`src/rtl/fft_ctrl.sv`:
```
// Control sequencer for the single-butterfly FFT datapath: debounces one push-button
// and steps through operand loads, multiply, add/sub and result display.
module fft_ctrl #(
  parameter int unsigned DEB_CYCLES = 16,
  parameter int unsigned MUL_CYCLES = 4,
  parameter int unsigned CAL_CYCLES = 4
) (
  input  logic       clk,
  input  logic       Reset,
  input  logic       button,
  output logic       load_Rea,
  output logic       load_Ima,
  output logic       load_Reb,
  output logic       load_Imb,
  output logic       load_Rew,
  output logic       load_Imw,
  output logic       mul_en,
  output logic       cal_en,
  output logic       display_Rey,
  output logic       display_Imy,
  output logic       display_Rez,
  output logic       display_Imz,
  output logic       busy,
  output logic [3:0] step
);

  localparam int unsigned DebW  = (DEB_CYCLES > 1) ? $clog2(DEB_CYCLES) : 1;
  localparam int unsigned PhMax = (MUL_CYCLES > CAL_CYCLES) ? MUL_CYCLES : CAL_CYCLES;
  localparam int unsigned PhW   = $clog2(PhMax + 1);

  localparam logic [DebW-1:0] DebLast = DebW'(DEB_CYCLES - 1);
  localparam logic [PhW-1:0]  MulLast = PhW'(MUL_CYCLES - 1);
  localparam logic [PhW-1:0]  CalLast = PhW'(CAL_CYCLES - 1);

  typedef enum logic [3:0] {
    StARe = 4'd0,
    StAIm = 4'd1,
    StBRe = 4'd2,
    StBIm = 4'd3,
    StWRe = 4'd4,
    StWIm = 4'd5,
    StMul = 4'd6,
    StCal = 4'd7,
    StYRe = 4'd8,
    StYIm = 4'd9,
    StZRe = 4'd10,
    StZIm = 4'd11
  } state_e;

  logic            sync1_q, sync_q;
  logic [DebW-1:0] deb_cnt_q;
  logic            db_q, db_prev_q;
  logic            press;

  state_e          state_q, state_d;
  logic [PhW-1:0]  phase_q, phase_d;
  logic [5:0]      load_d;

  always_ff @(posedge clk or posedge Reset) begin
    if (Reset) begin
      sync1_q   <= 1'b0;
      sync_q    <= 1'b0;
      deb_cnt_q <= '0;
      db_q      <= 1'b0;
      db_prev_q <= 1'b0;
    end else begin
      sync1_q   <= button;
      sync_q    <= sync1_q;
      db_prev_q <= db_q;
      if (sync_q == db_q) begin
        deb_cnt_q <= '0;
      end else if (deb_cnt_q == DebLast) begin
        db_q      <= sync_q;
        deb_cnt_q <= '0;
      end else begin
        deb_cnt_q <= deb_cnt_q + 1'b1;
      end
    end
  end

  assign press = db_q & ~db_prev_q;

  always_comb begin
    state_d = state_q;
    phase_d = phase_q;
    load_d  = '0;
    case (state_q)
      StARe: if (press) begin state_d = StAIm; load_d[0] = 1'b1; end
      StAIm: if (press) begin state_d = StBRe; load_d[1] = 1'b1; end
      StBRe: if (press) begin state_d = StBIm; load_d[2] = 1'b1; end
      StBIm: if (press) begin state_d = StWRe; load_d[3] = 1'b1; end
      StWRe: if (press) begin state_d = StWIm; load_d[4] = 1'b1; end
      StWIm: begin
        if (press) begin
          state_d   = StMul;
          load_d[5] = 1'b1;
          phase_d   = '0;
        end
      end
      // Presses in the busy phases are simply dropped.
      StMul: begin
        if (phase_q == MulLast) begin
          state_d = StCal;
          phase_d = '0;
        end else begin
          phase_d = phase_q + 1'b1;
        end
      end
      StCal: begin
        if (phase_q == CalLast) begin
          state_d = StYRe;
          phase_d = '0;
        end else begin
          phase_d = phase_q + 1'b1;
        end
      end
      StYRe: if (press) state_d = StYIm;
      StYIm: if (press) state_d = StZRe;
      StZRe: if (press) state_d = StZIm;
      StZIm: if (press) state_d = StARe;
      default: state_d = StARe;
    endcase
  end

  // Level outputs are registered from the next state so they line up with step.
  always_ff @(posedge clk or posedge Reset) begin
    if (Reset) begin
      state_q     <= StARe;
      phase_q     <= '0;
      load_Rea    <= 1'b0;
      load_Ima    <= 1'b0;
      load_Reb    <= 1'b0;
      load_Imb    <= 1'b0;
      load_Rew    <= 1'b0;
      load_Imw    <= 1'b0;
      mul_en      <= 1'b0;
      cal_en      <= 1'b0;
      display_Rey <= 1'b0;
      display_Imy <= 1'b0;
      display_Rez <= 1'b0;
      display_Imz <= 1'b0;
      busy        <= 1'b0;
    end else begin
      state_q     <= state_d;
      phase_q     <= phase_d;
      load_Rea    <= load_d[0];
      load_Ima    <= load_d[1];
      load_Reb    <= load_d[2];
      load_Imb    <= load_d[3];
      load_Rew    <= load_d[4];
      load_Imw    <= load_d[5];
      mul_en      <= (state_d == StMul);
      cal_en      <= (state_d == StCal);
      display_Rey <= (state_d == StYRe);
      display_Imy <= (state_d == StYIm);
      display_Rez <= (state_d == StZRe);
      display_Imz <= (state_d == StZIm);
      busy        <= (state_d == StMul) || (state_d == StCal);
    end
  end

  assign step = state_q;

endmodule

```
`config.mk`:
```
export PLATFORM = asap7
export DESIGN_NAME = fft_ctrl
export DESIGN_NICKNAME = d
export VERILOG_FILES = /design/src/rtl/fft_ctrl.sv
export SDC_FILE = /design/constraint.sdc
export NUM_CORES = 1
export LEC_CHECK = 0
export ABC_AREA = 1
export BUFFER_PORTS_ARGS = -buffer_cell BUFx2_ASAP7_75t_R
export CORE_MARGIN = 1
export CORE_UTILIZATION = 40
export CORNER = TC
export CTS_CLUSTER_DIAMETER = 20
export DETAILED_ROUTE_END_ITERATION = 12
export HOLD_SLACK_MARGIN = 3.0
export PLACE_DENSITY = 0.71
export SYNTH_ARGS = -nofsm -noshare
export SYNTH_HDL_FRONTEND = slang
export SYNTH_SLANG_ARGS = --single-unit
```
`constraint.sdc`:
```
# times in ps, capacitances in fF
create_clock -name clk -period 350 [get_ports clk]
set_input_delay 17.5 -clock clk [delete_from_list [all_inputs] [get_ports clk]]
set_output_delay 17.5 -clock clk [all_outputs]
set_load 2 [all_outputs]
```
==> impl_metrics.json, run 1 <==
{
  "status": "completed",
  "cp-startpoint": "step[1]$_DFF_PP0_",
  "overflow": 0,
  "ff2ff_setup_slack_ps": 91,
  "ys_warn_count": 1,
  "ys_seq_elements": 28,
  "diodes": 0,
  "holdWs_ps": 9.10,
  "dpl.cell_count": 220,
  "tritoncts": "built",
  "cts_hold_buffers": 3,
  "route.detailed.drc": 0,
  "row_count": 25,
  "fin_cells": 227,
  "period_minus_slack_ps": 259,
  "endpoint": "phase_q[0]$_DFFE_PP0P_",
  "grtUsageTotal_pct": 4.67,
  "drtAntennaViolNets": 0,
  "yosysUniqueCellTypes": 27,
  "vias_per_cell": 5.08,
  "avgSynthCellArea_sq_um": 0.152,
  "cp.required_ps": 386,
  "setup_violations": 0,
  "vias": 1154,
  "intPower_uw": 75.4,
  "drtIter0Drc": 16,
  "clk_latency_ps": 51,
  "p_per_area_mw_per_mm2": 4670,
  "initial_utilization_pct": 41.6,
  "swShare_pct": 31.3,
  "area_growth_pct": 20.9,
  "synth_area_sq_um": 19.4,
  "p_switching_uw": 34.4,
  "cts_max_level": 1,
  "clockBufferDepth": 2,
  "grt_max_degree": 29,
  "die_area_sq_um": 80.4,
  "io_buffers": 19,
  "r2r_cells": 5,
  "relSlewSlack_pct": 28.1,
  "combPwrFrac_pct": 7.5,
  "critPathMaxFanout": 11,
  "worstMarginPinSlew_ps": 230,
  "clock_sinks": 28,
  "yosys.area_share.simple_pct": 28.3,
  "place_congestion": 0.482,
  "yosysSeqAreaShare_pct": 54.7,
  "pwr-share-clk_pct": 41.4,
  "synth_comb_area_leader": "simple AND/OR/NAND/NOR gates",
  "slew_viol_final": 0,
  "hold_viol_final": 0,
  "finClkSkew_ps": 5.10,
  "wl_per_cell_um": 1.23,
  "p_seq_share_pct": 51.0,
  "grt_pass1_wl_um": 478,
  "cts_resized": 0,
  "ios": 20,
  "synth_compound_area_share_pct": 5.56,
  "numCtsBuffers": 3,
  "endpoint_kind": "flop",
  "drt-pass1-iter-count": 3,
  "postCtsSetupRepairBufs": 0,
  "reg2reg_to": "phase_q[0]$_DFFE_PP0P_",
  "arrival_ps": 295,
  "die_w_um": 8.97,
  "p_leak_nw": 15.3,
  "synth_adder_area_share_pct": 0,
  "critical_path_class": "reg2reg",
  "fp.coreArea_sq_um": 46.7,
  "clkSlewWorstSetupHoldPaths_ps": 46,
  "reg2reg_from": "step[1]$_DFF_PP0_",
  "power_uw": 110,
  "root_buffer": "BUFx2",
  "placed_cell_area_sq_um": 22.9,
  "setup_tns_ps": 0,
  "dp_hpwl_um": 222,
  "finalInstanceArea_sq_um": 23.5,
  "rsz0062_at_grt": "false",
  "hp-class": "in2reg",
  "ir_drop_v": 0.00135,
  "first_global_vias": 1099,
  "die_h_um": 8.97,
  "nets": 181,
  "final.period_utilization_pct": 74.0,
  "yosys.area_share.xor_xnor_pct": 0.826,
  "drive_gt1_share_pct": 22.6,
  "cap_violations": 0,
  "fmaxAchievable_ghz": 3.86,
  "cp-start-kind": "flop",
  "wl_um": 279,
  "synthCells": 128
}
-- synth_stat cells (all sizes together) --
cell | count | area [sq um]
AO21 | 2 | 0.175
OAI21 | 4 | 0.467
NAND2 | 16 | 1.46
XNOR2 | 1 | 0.160
DFFASRHQN | 28 | 10.6
AOI21 | 2 | 0.233
AND3 | 4 | 0.350
NOR2 | 15 | 1.37
OA21 | 2 | 0.204
OR2 | 1 | 0.0875
TIEHI | 1 | 0.0437
AND2 | 4 | 0.350
NOR3 | 4 | 0.773
NAND3 | 2 | 0.321
OR3 | 2 | 0.175
INV | 30 | 1.46
BUF | 4 | 0.569
AND4 | 6 | 0.612
-- layer usage --
metal / GRT usage, % / wire length [um]
M6: 0 / 0
M4: 1.26 / 19
M2: 10.2 / 103
M7: 0 / 0
M3: 9.52 / 149
M5: 1.76 / 7
-- power by group through the flow --
| stage | sequential, mW | clock [mW] | combinational (mW) |
|---|---|---|---|
| 2_1_floorplan | 0.0577 | 0 | 0.00701 |
| 3_3_place_gp | 0.0581 | 0 | 0.00750 |
| 3_5_place_dp | 0.0582 | 0 | 0.00766 |
| 4_1_cts | 0.0560 | 0.0465 | 0.00822 |
| 5_1_grt | 0.0561 | 0.0490 | 0.00893 |
| 6_report | 0.0560 | 0.0455 | 0.00827 |
-- final cells by class --
| cell class | instances | area [sq um] |
|---|---|---|
| inverters | 30 | 1.46 |
| flip-flops and latches | 28 | 10.6 |
| repair buffers | 22 | 1.60 |
| multi-input cells | 65 | 6.74 |
| clock buffers | 4 | 0.394 |
| well taps | 50 | 1.46 |
| tie cells | 28 | 1.22 |
| fillers | 248 | 23.2 |
-- cell families after synthesis --
family / after synthesis
other: 1
xor gates and xnor gates: 1
AOI/OAI and AO/OA: 10
buffers and inverters: 34
and+or+nand+nor: 54
DFF: 28
-- metrics by stage --
step | setup slack, ps | util, %
floorplan | 119 | -
global placement | 93.2 | 49.0
detailed placement | 92.9 | 49.0
CTS | 91.6 | 50.3
global route | 79.7 | 50.3
finish | 91.0 | 50.3
-- how the worst min path moves through the flow --
stage               startpoint                 to  slack [ps]  cells past startpoint
floorplan               button  sync1_q$_DFF_PP0_           7                      0
global placement        button  sync1_q$_DFF_PP0_          23                      1
detailed placement      button  sync1_q$_DFF_PP0_          23                      1
CTS                     button  sync1_q$_DFF_PP0_           7                      4
global route            button  sync1_q$_DFF_PP0_           6                      4
finish                  button  sync1_q$_DFF_PP0_           9                      4
-- layout by cell type, fill, tap and decap left out --
cell type    count
NAND2x2          1
XNOR2x2          1
INVx3            1
INVx8            1
NAND2x1         15
INVx1           27
AND4x1           6
TIEHIx1         28
INVx2            1
NOR2x1          14
BUFx2           25
NOR3x2           1
NAND3x1          2
AND2x2           4
NOR3x1           3
OA21x2           2
DFFASRHQNx1     28
BUFx8            1
OR2x2            1
OR3x1            2
AO21x1           2
AOI21x1          2
OAI21x1          4
AND3x1           4
NOR2x2           1
-- critical path, stage by stage, from the launching register on --
cell         delay, ps
DFFASRHQNx1        114
NAND2x1             40
NOR2x1              19
AO21x1              29
NAND2x1             17
OA21x2              24
No activity file was read; power rests on OpenSTA's default activity.
==> run 2, diff against run 1 <==
==> constraint.sdc (replaced) <==
# times in ps, capacitances in fF
create_clock -name clk -period 270 [get_ports clk]
set_input_delay 13.5 -clock clk [delete_from_list [all_inputs] [get_ports clk]]
set_output_delay 13.5 -clock clk [all_outputs]
set_load 2 [all_outputs]
==> run 2 against run 1 <==
Net effect: clock skew down 0.41 ps; largest cell class unchanged; cell count up 3.5%; largest power group unchanged; critical path type unchanged; flip-flop and latch count unchanged.
==> impl_metrics.json, run 2 (synthesized netlist as in run 1, its figures left out) <==
{
  "overflow": 0,
  "critical_path_class": "reg2reg",
  "numCtsBuffers": 3,
  "hold_viol_final": 0,
  "hp-class": "in2async",
  "finClkSkew_ps": 4.69,
  "dpl.cell_count": 225,
  "cts_resized": 0,
  "critPathMaxStageDelay_ps": 72,
  "setup_tns_ps": 0,
  "finish.utilization_pct": 51.7,
  "fin_cells": 235,
  "final.period_utilization_pct": 93.4,
  "r2r_cells": 7,
  "dp_slack_ps": 22.3,
  "root_buffer": "BUFx2",
  "clkSlewWorstSetupHoldPaths_ps": 45,
  "clockBufferDepth": 2,
  "p_per_area_mw_per_mm2": 5940,
  "dp_hpwl_um": 230,
  "drive_gt1_share_pct": 25.9,
  "vias": 1154,
  "worstMarginPinSlew_ps": 95.3,
  "layout_common_cells": "28 x DFFASRHQNx1, 28 x TIEHIx1, 28 x BUFx2",
  "ir_drop_v": 0.00168,
  "place_congestion": 0.484,
  "tritoncts": "built",
  "holdWs_ps": 20.9,
  "nets": 189,
  "relSlewSlack_pct": 70.2,
  "vias_per_cell": 4.91,
  "combPwrFrac_pct": 8.6,
  "cp.required_ps": 303,
  "wl_per_cell_um": 1.26,
  "ios": 20,
  "intPower_uw": 98.7,
  "p_switching_uw": 44.6,
  "p_seq_share_pct": 50.5,
  "slowest_stage": "DFFASRHQNx1",
  "cts_max_level": 1,
  "ff2ff_setup_slack_ps": 18,
  "row_count": 25,
  "power_uw": 143,
  "p_leak_nw": 16.5,
  "setup_violations": 0,
  "fmaxAchievable_ghz": 3.96,
  "clk_latency_ps": 51,
  "io_buffers": 19,
  "endpoint_kind": "flop",
  "layout_setup_ws_ps": 17.7,
  "die_h_um": 8.97,
  "cpMostUsedCell": "NAND2x1",
  "cap_violations": 0,
  "slew_viol_final": 0,
  "grtUsageTotal_pct": 4.93,
  "rsz0062_at_grt": "false",
  "grt_max_degree": 29,
  "first_global_vias": 1143,
  "pwr-share-clk_pct": 40.9,
  "cp_cell_sequence": "INVx1 > NOR2x2 > NAND2x2 > NAND2x1 > NAND2x1 > NOR2x1 > NOR3x1",
  "finalInstanceArea_sq_um": 24.1,
  "status": "completed",
  "fp.coreArea_sq_um": 46.7,
  "die_area_sq_um": 80.4,
  "route.detailed.drc": 0,
  "die_w_um": 8.97,
  "num-fill-cells": 258,
  "critPathMaxFanout": 8,
  "drtIter0Drc": 25,
  "placed_cell_area_sq_um": 23.3,
  "postCtsSetupRepairBufs": 0,
  "area_growth_pct": 24.3,
  "arrival_ps": 285,
  "clock_sinks": 28,
  "initial_utilization_pct": 41.6,
  "drtAntennaViolNets": 0,
  "drt-pass1-iter-count": 2,
  "period_minus_slack_ps": 252,
  "cp-start-kind": "flop",
  "wl_um": 295,
  "swShare_pct": 31.1,
  "diodes": 0,
  "grt_pass1_wl_um": 498
}
run 2: area by class of cell:
| class | instances | area [sq um] | share of cell area [%] |
|---|---|---|---|
| Inverter | 30 | 1.46 | 6.04 |
| Tie cell | 28 | 1.22 | 5.07 |
| Sequential cell | 28 | 10.6 | 44.0 |
| Timing Repair Buffer | 30 | 2.26 | 9.36 |
| Multi-Input combinational cell | 65 | 6.74 | 27.9 |
| Tap cell | 50 | 1.46 | 6.04 |
| Clock buffer | 4 | 0.394 | 1.63 |
run 2: power by group through the flow:
stage | clock (mW) | combinational (mW) | sequential (mW)
after floorplan | 0 | 0.00909 | 0.0748
final | 0.0587 | 0.0123 | 0.0724
after CTS | 0.0602 | 0.0121 | 0.0724
after global routing | 0.0626 | 0.0132 | 0.0725
after global placement | 0 | 0.0105 | 0.0751
after detailed placement | 0 | 0.0107 | 0.0752
run 2: layer usage:
layer | vias to the layer above | global-route usage [%] | part of all wire, % | wire length (um)
M4 | 9 | 1.15 | 6.4 | 19
M1 | 467 | - | - | -
M7 | - | 0 | 0 | 0
M3 | 41 | 10.7 | 53 | 156
M5 | 0 | 2.42 | 3.7 | 11
M6 | 0 | 0 | 0 | 0
M2 | 637 | 9.73 | 37 | 108
run 2: worst max-delay path, delay by kind of cell (launching register included):
family	cells	cell delay, ps
simple gates	6	135
buf+inv	1	26
flops	1	72
run 2: final timing paths:
kind                                      from               endpoint
max in group asynchronous                Reset  display_Rey$_DFF_PP0_
min in group clk                        button      sync1_q$_DFF_PP0_
max reg2reg                db_prev_q$_DFF_PP0_       mul_en$_DFF_PP0_
max                        db_prev_q$_DFF_PP0_       mul_en$_DFF_PP0_
min reg2reg                  sync1_q$_DFF_PP0_       sync_q$_DFF_PP0_
min                                      Reset  display_Imz$_DFF_PP0_
run 2: what timing repair did:
item                                    CTS  global route
hold buffers                              6             0
endpoints found under the setup margin    0             0
endpoints found under the hold margin    29             0
==> run 3, diff against run 2 <==
--- a/config.mk
+++ b/config.mk
@@ -8,12 +8,13 @@
 export ABC_AREA = 1
 export BUFFER_PORTS_ARGS = -buffer_cell BUFx2_ASAP7_75t_R
 export CORE_MARGIN = 1
-export CORE_UTILIZATION = 40
+export CORE_UTILIZATION = 35
 export CORNER = TC
 export CTS_CLUSTER_DIAMETER = 20
 export DETAILED_ROUTE_END_ITERATION = 12
 export HOLD_SLACK_MARGIN = 3.0
-export PLACE_DENSITY = 0.71
+export PLACE_DENSITY = 0.65
+export SKIP_CTS_REPAIR_TIMING = 1
 export SYNTH_ARGS = -nofsm -noshare
 export SYNTH_HDL_FRONTEND = slang
 export SYNTH_SLANG_ARGS = --single-unit
==> run 3 against run 2 <==
Net effect: non-clock buffer count down 1; register-to-register slack improved by 5 ps; maximum frequency up 2.2%; critical path depth decreased by 1; first-iteration DRC count down 56%; critical endpoint unchanged; largest power group unchanged.
==> impl_metrics.json, run 3 (synthesized netlist as in run 1, its figures left out) <==
{
  "arrival_ps": 278,
  "tritoncts": "built",
  "vias_per_cell": 4.75,
  "clockBufferDepth": 2,
  "finish.utilization_pct": 44.5,
  "slowest_stage": "DFFASRHQNx1",
  "place_congestion": 0.481,
  "setup_tns_ps": 0,
  "drtIter0Drc": 11,
  "die_w_um": 9.45,
  "die_h_um": 9.45,
  "layout_common_cells": "28 x DFFASRHQNx1, 28 x TIEHIx1, 27 x INVx1, 27 x BUFx2, 15 x NAND2x1",
  "area_growth_pct": 23.6,
  "num-fill-cells": 322,
  "critPathMaxFanout": 7,
  "initial_utilization_pct": 36.0,
  "ios": 20,
  "cp.required_ps": 301,
  "hold_viol_final": 0,
  "dp_hpwl_um": 225,
  "root_buffer": "BUFx2",
  "wl_um": 272,
  "cp-start-kind": "flop",
  "die_area_sq_um": 89.3,
  "relSlewSlack_pct": 65.8,
  "p_per_area_mw_per_mm2": 5350,
  "p_leak_nw": 16.2,
  "row_count": 27,
  "wl_per_cell_um": 1.15,
  "m3_length_um": 128,
  "finClkSkew_ps": 4.78,
  "layout_setup_ws_ps": 23.1,
  "whs_endpoint": "sync1_q$_DFF_PP0_",
  "setup_violations": 0,
  "period_minus_slack_ps": 247,
  "reg2reg_to": "mul_en$_DFF_PP0_",
  "drt-pass1-iter-count": 3,
  "route.detailed.drc": 0,
  "drtAntennaViolNets": 0,
  "fp.coreArea_sq_um": 53.9,
  "clk_latency_ps": 50,
  "drive_gt1_share_pct": 25.1,
  "first_global_vias": 1092,
  "ff2ff_setup_slack_ps": 23,
  "clock_sinks": 28,
  "clkSlewWorstSetupHoldPaths_ps": 42,
  "dp_slack_ps": 25.5,
  "status": "completed",
  "hp-class": "in2reg",
  "ir_drop_v": 0.00160,
  "dr_wl_m4_um": 23,
  "whs_path_depth": 4,
  "overflow": 0,
  "highest_layer": "M5",
  "grtUsageTotal_pct": 4.05,
  "rsz0062_at_grt": "false",
  "diodes": 0,
  "nets": 188,
  "wl_m2_um": 112,
  "hp-start": "button",
  "cp_cell_sequence": "INVx3 > NAND2x1 > OR3x1 > INVx1 > NOR2x1 > NOR3x1",
  "io_buffers": 19,
  "critPathMaxStageDelay_ps": 96,
  "endpoint_kind": "flop",
  "worstMarginPinSlew_ps": 109,
  "grt_pass1_wl_um": 467,
  "cts_max_level": 1,
  "vias": 1125,
  "r2r_cells": 6,
  "numCtsBuffers": 3,
  "power_uw": 128,
  "final.period_utilization_pct": 91.4,
  "reg2reg_from": "step[0]$_DFF_PP0_",
  "cap_violations": 0,
  "fmaxAchievable_ghz": 4.05,
  "slew_viol_final": 0,
  "critical_path_class": "reg2reg",
  "grt_max_degree": 16
}
[run 3: cell count changes in the layout (fill, tap and decap cells not counted)]
cell / previous run / this run
BUFx2: 28 / 27
BUFx8: 1 / 0
[run 3: stage by stage]
stage          std cells  instance area [sq um]  hold WS, ps
2_1_floorplan        155                   20.6         3.12
3_3_place_gp         229                   23.4         19.0
3_5_place_dp         229                   23.4         19.1
4_1_cts              232                   23.6        -45.8
5_1_grt              237                   24.0         2.84
6_report             237                   24.0         7.01
[run 3: layout make-up]
type	count	area, sq um	area share, %
Tap cell	54	1.57	6.56
Timing Repair Buffer	29	2.19	9.11
Clock buffer	3	0.219	0.911
Inverter	30	1.46	6.07
Tie cell	28	1.22	5.10
Multi-Input combinational cell	65	6.74	28.1
Sequential cell	28	10.6	44.2
[run 3: report_power, final]
part | switching, mW | internal, mW
Clock | 0.0326 | 0.0117
Combinational | 0.00789 | 0.00378
Sequential | 0.00171 | 0.0708
[run 3: per-layer routing]
| metal | track usage (%) | up-vias |
|---|---|---|
| M1 | - | 464 |
| M2 | 8.83 | 624 |
| M3 | 7.92 | 30 |
| M4 | 1.53 | 7 |
| M5 | 1.55 | 0 |
| M6 | 0 | 0 |
| M7 | 0 | - |
[run 3: worst max path at each step]
stage,start,endpoint,slack (ps)
after CTS,step[1]$_DFF_PP0_,step[1],23
after global placement,step[0]$_DFF_PP0_,mul_en$_DFF_PP0_,29
after global routing,step[2]$_DFF_PP0_,mul_en$_DFF_PP0_,15
after floorplan,step[1]$_DFF_PP0_,phase_q[1]$_DFFE_PP0P_,39
after detailed placement,db_prev_q$_DFF_PP0_,display_Rez$_DFF_PP0_,26
final,step[0]$_DFF_PP0_,mul_en$_DFF_PP0_,23
[run 3: worst max-delay path: cells and delay by family, from the launching register on]
family	cells	cell delay, ps
AND/OR/NAND/NOR	4	91
buffers and inverters	2	39
flip-flops	1	96
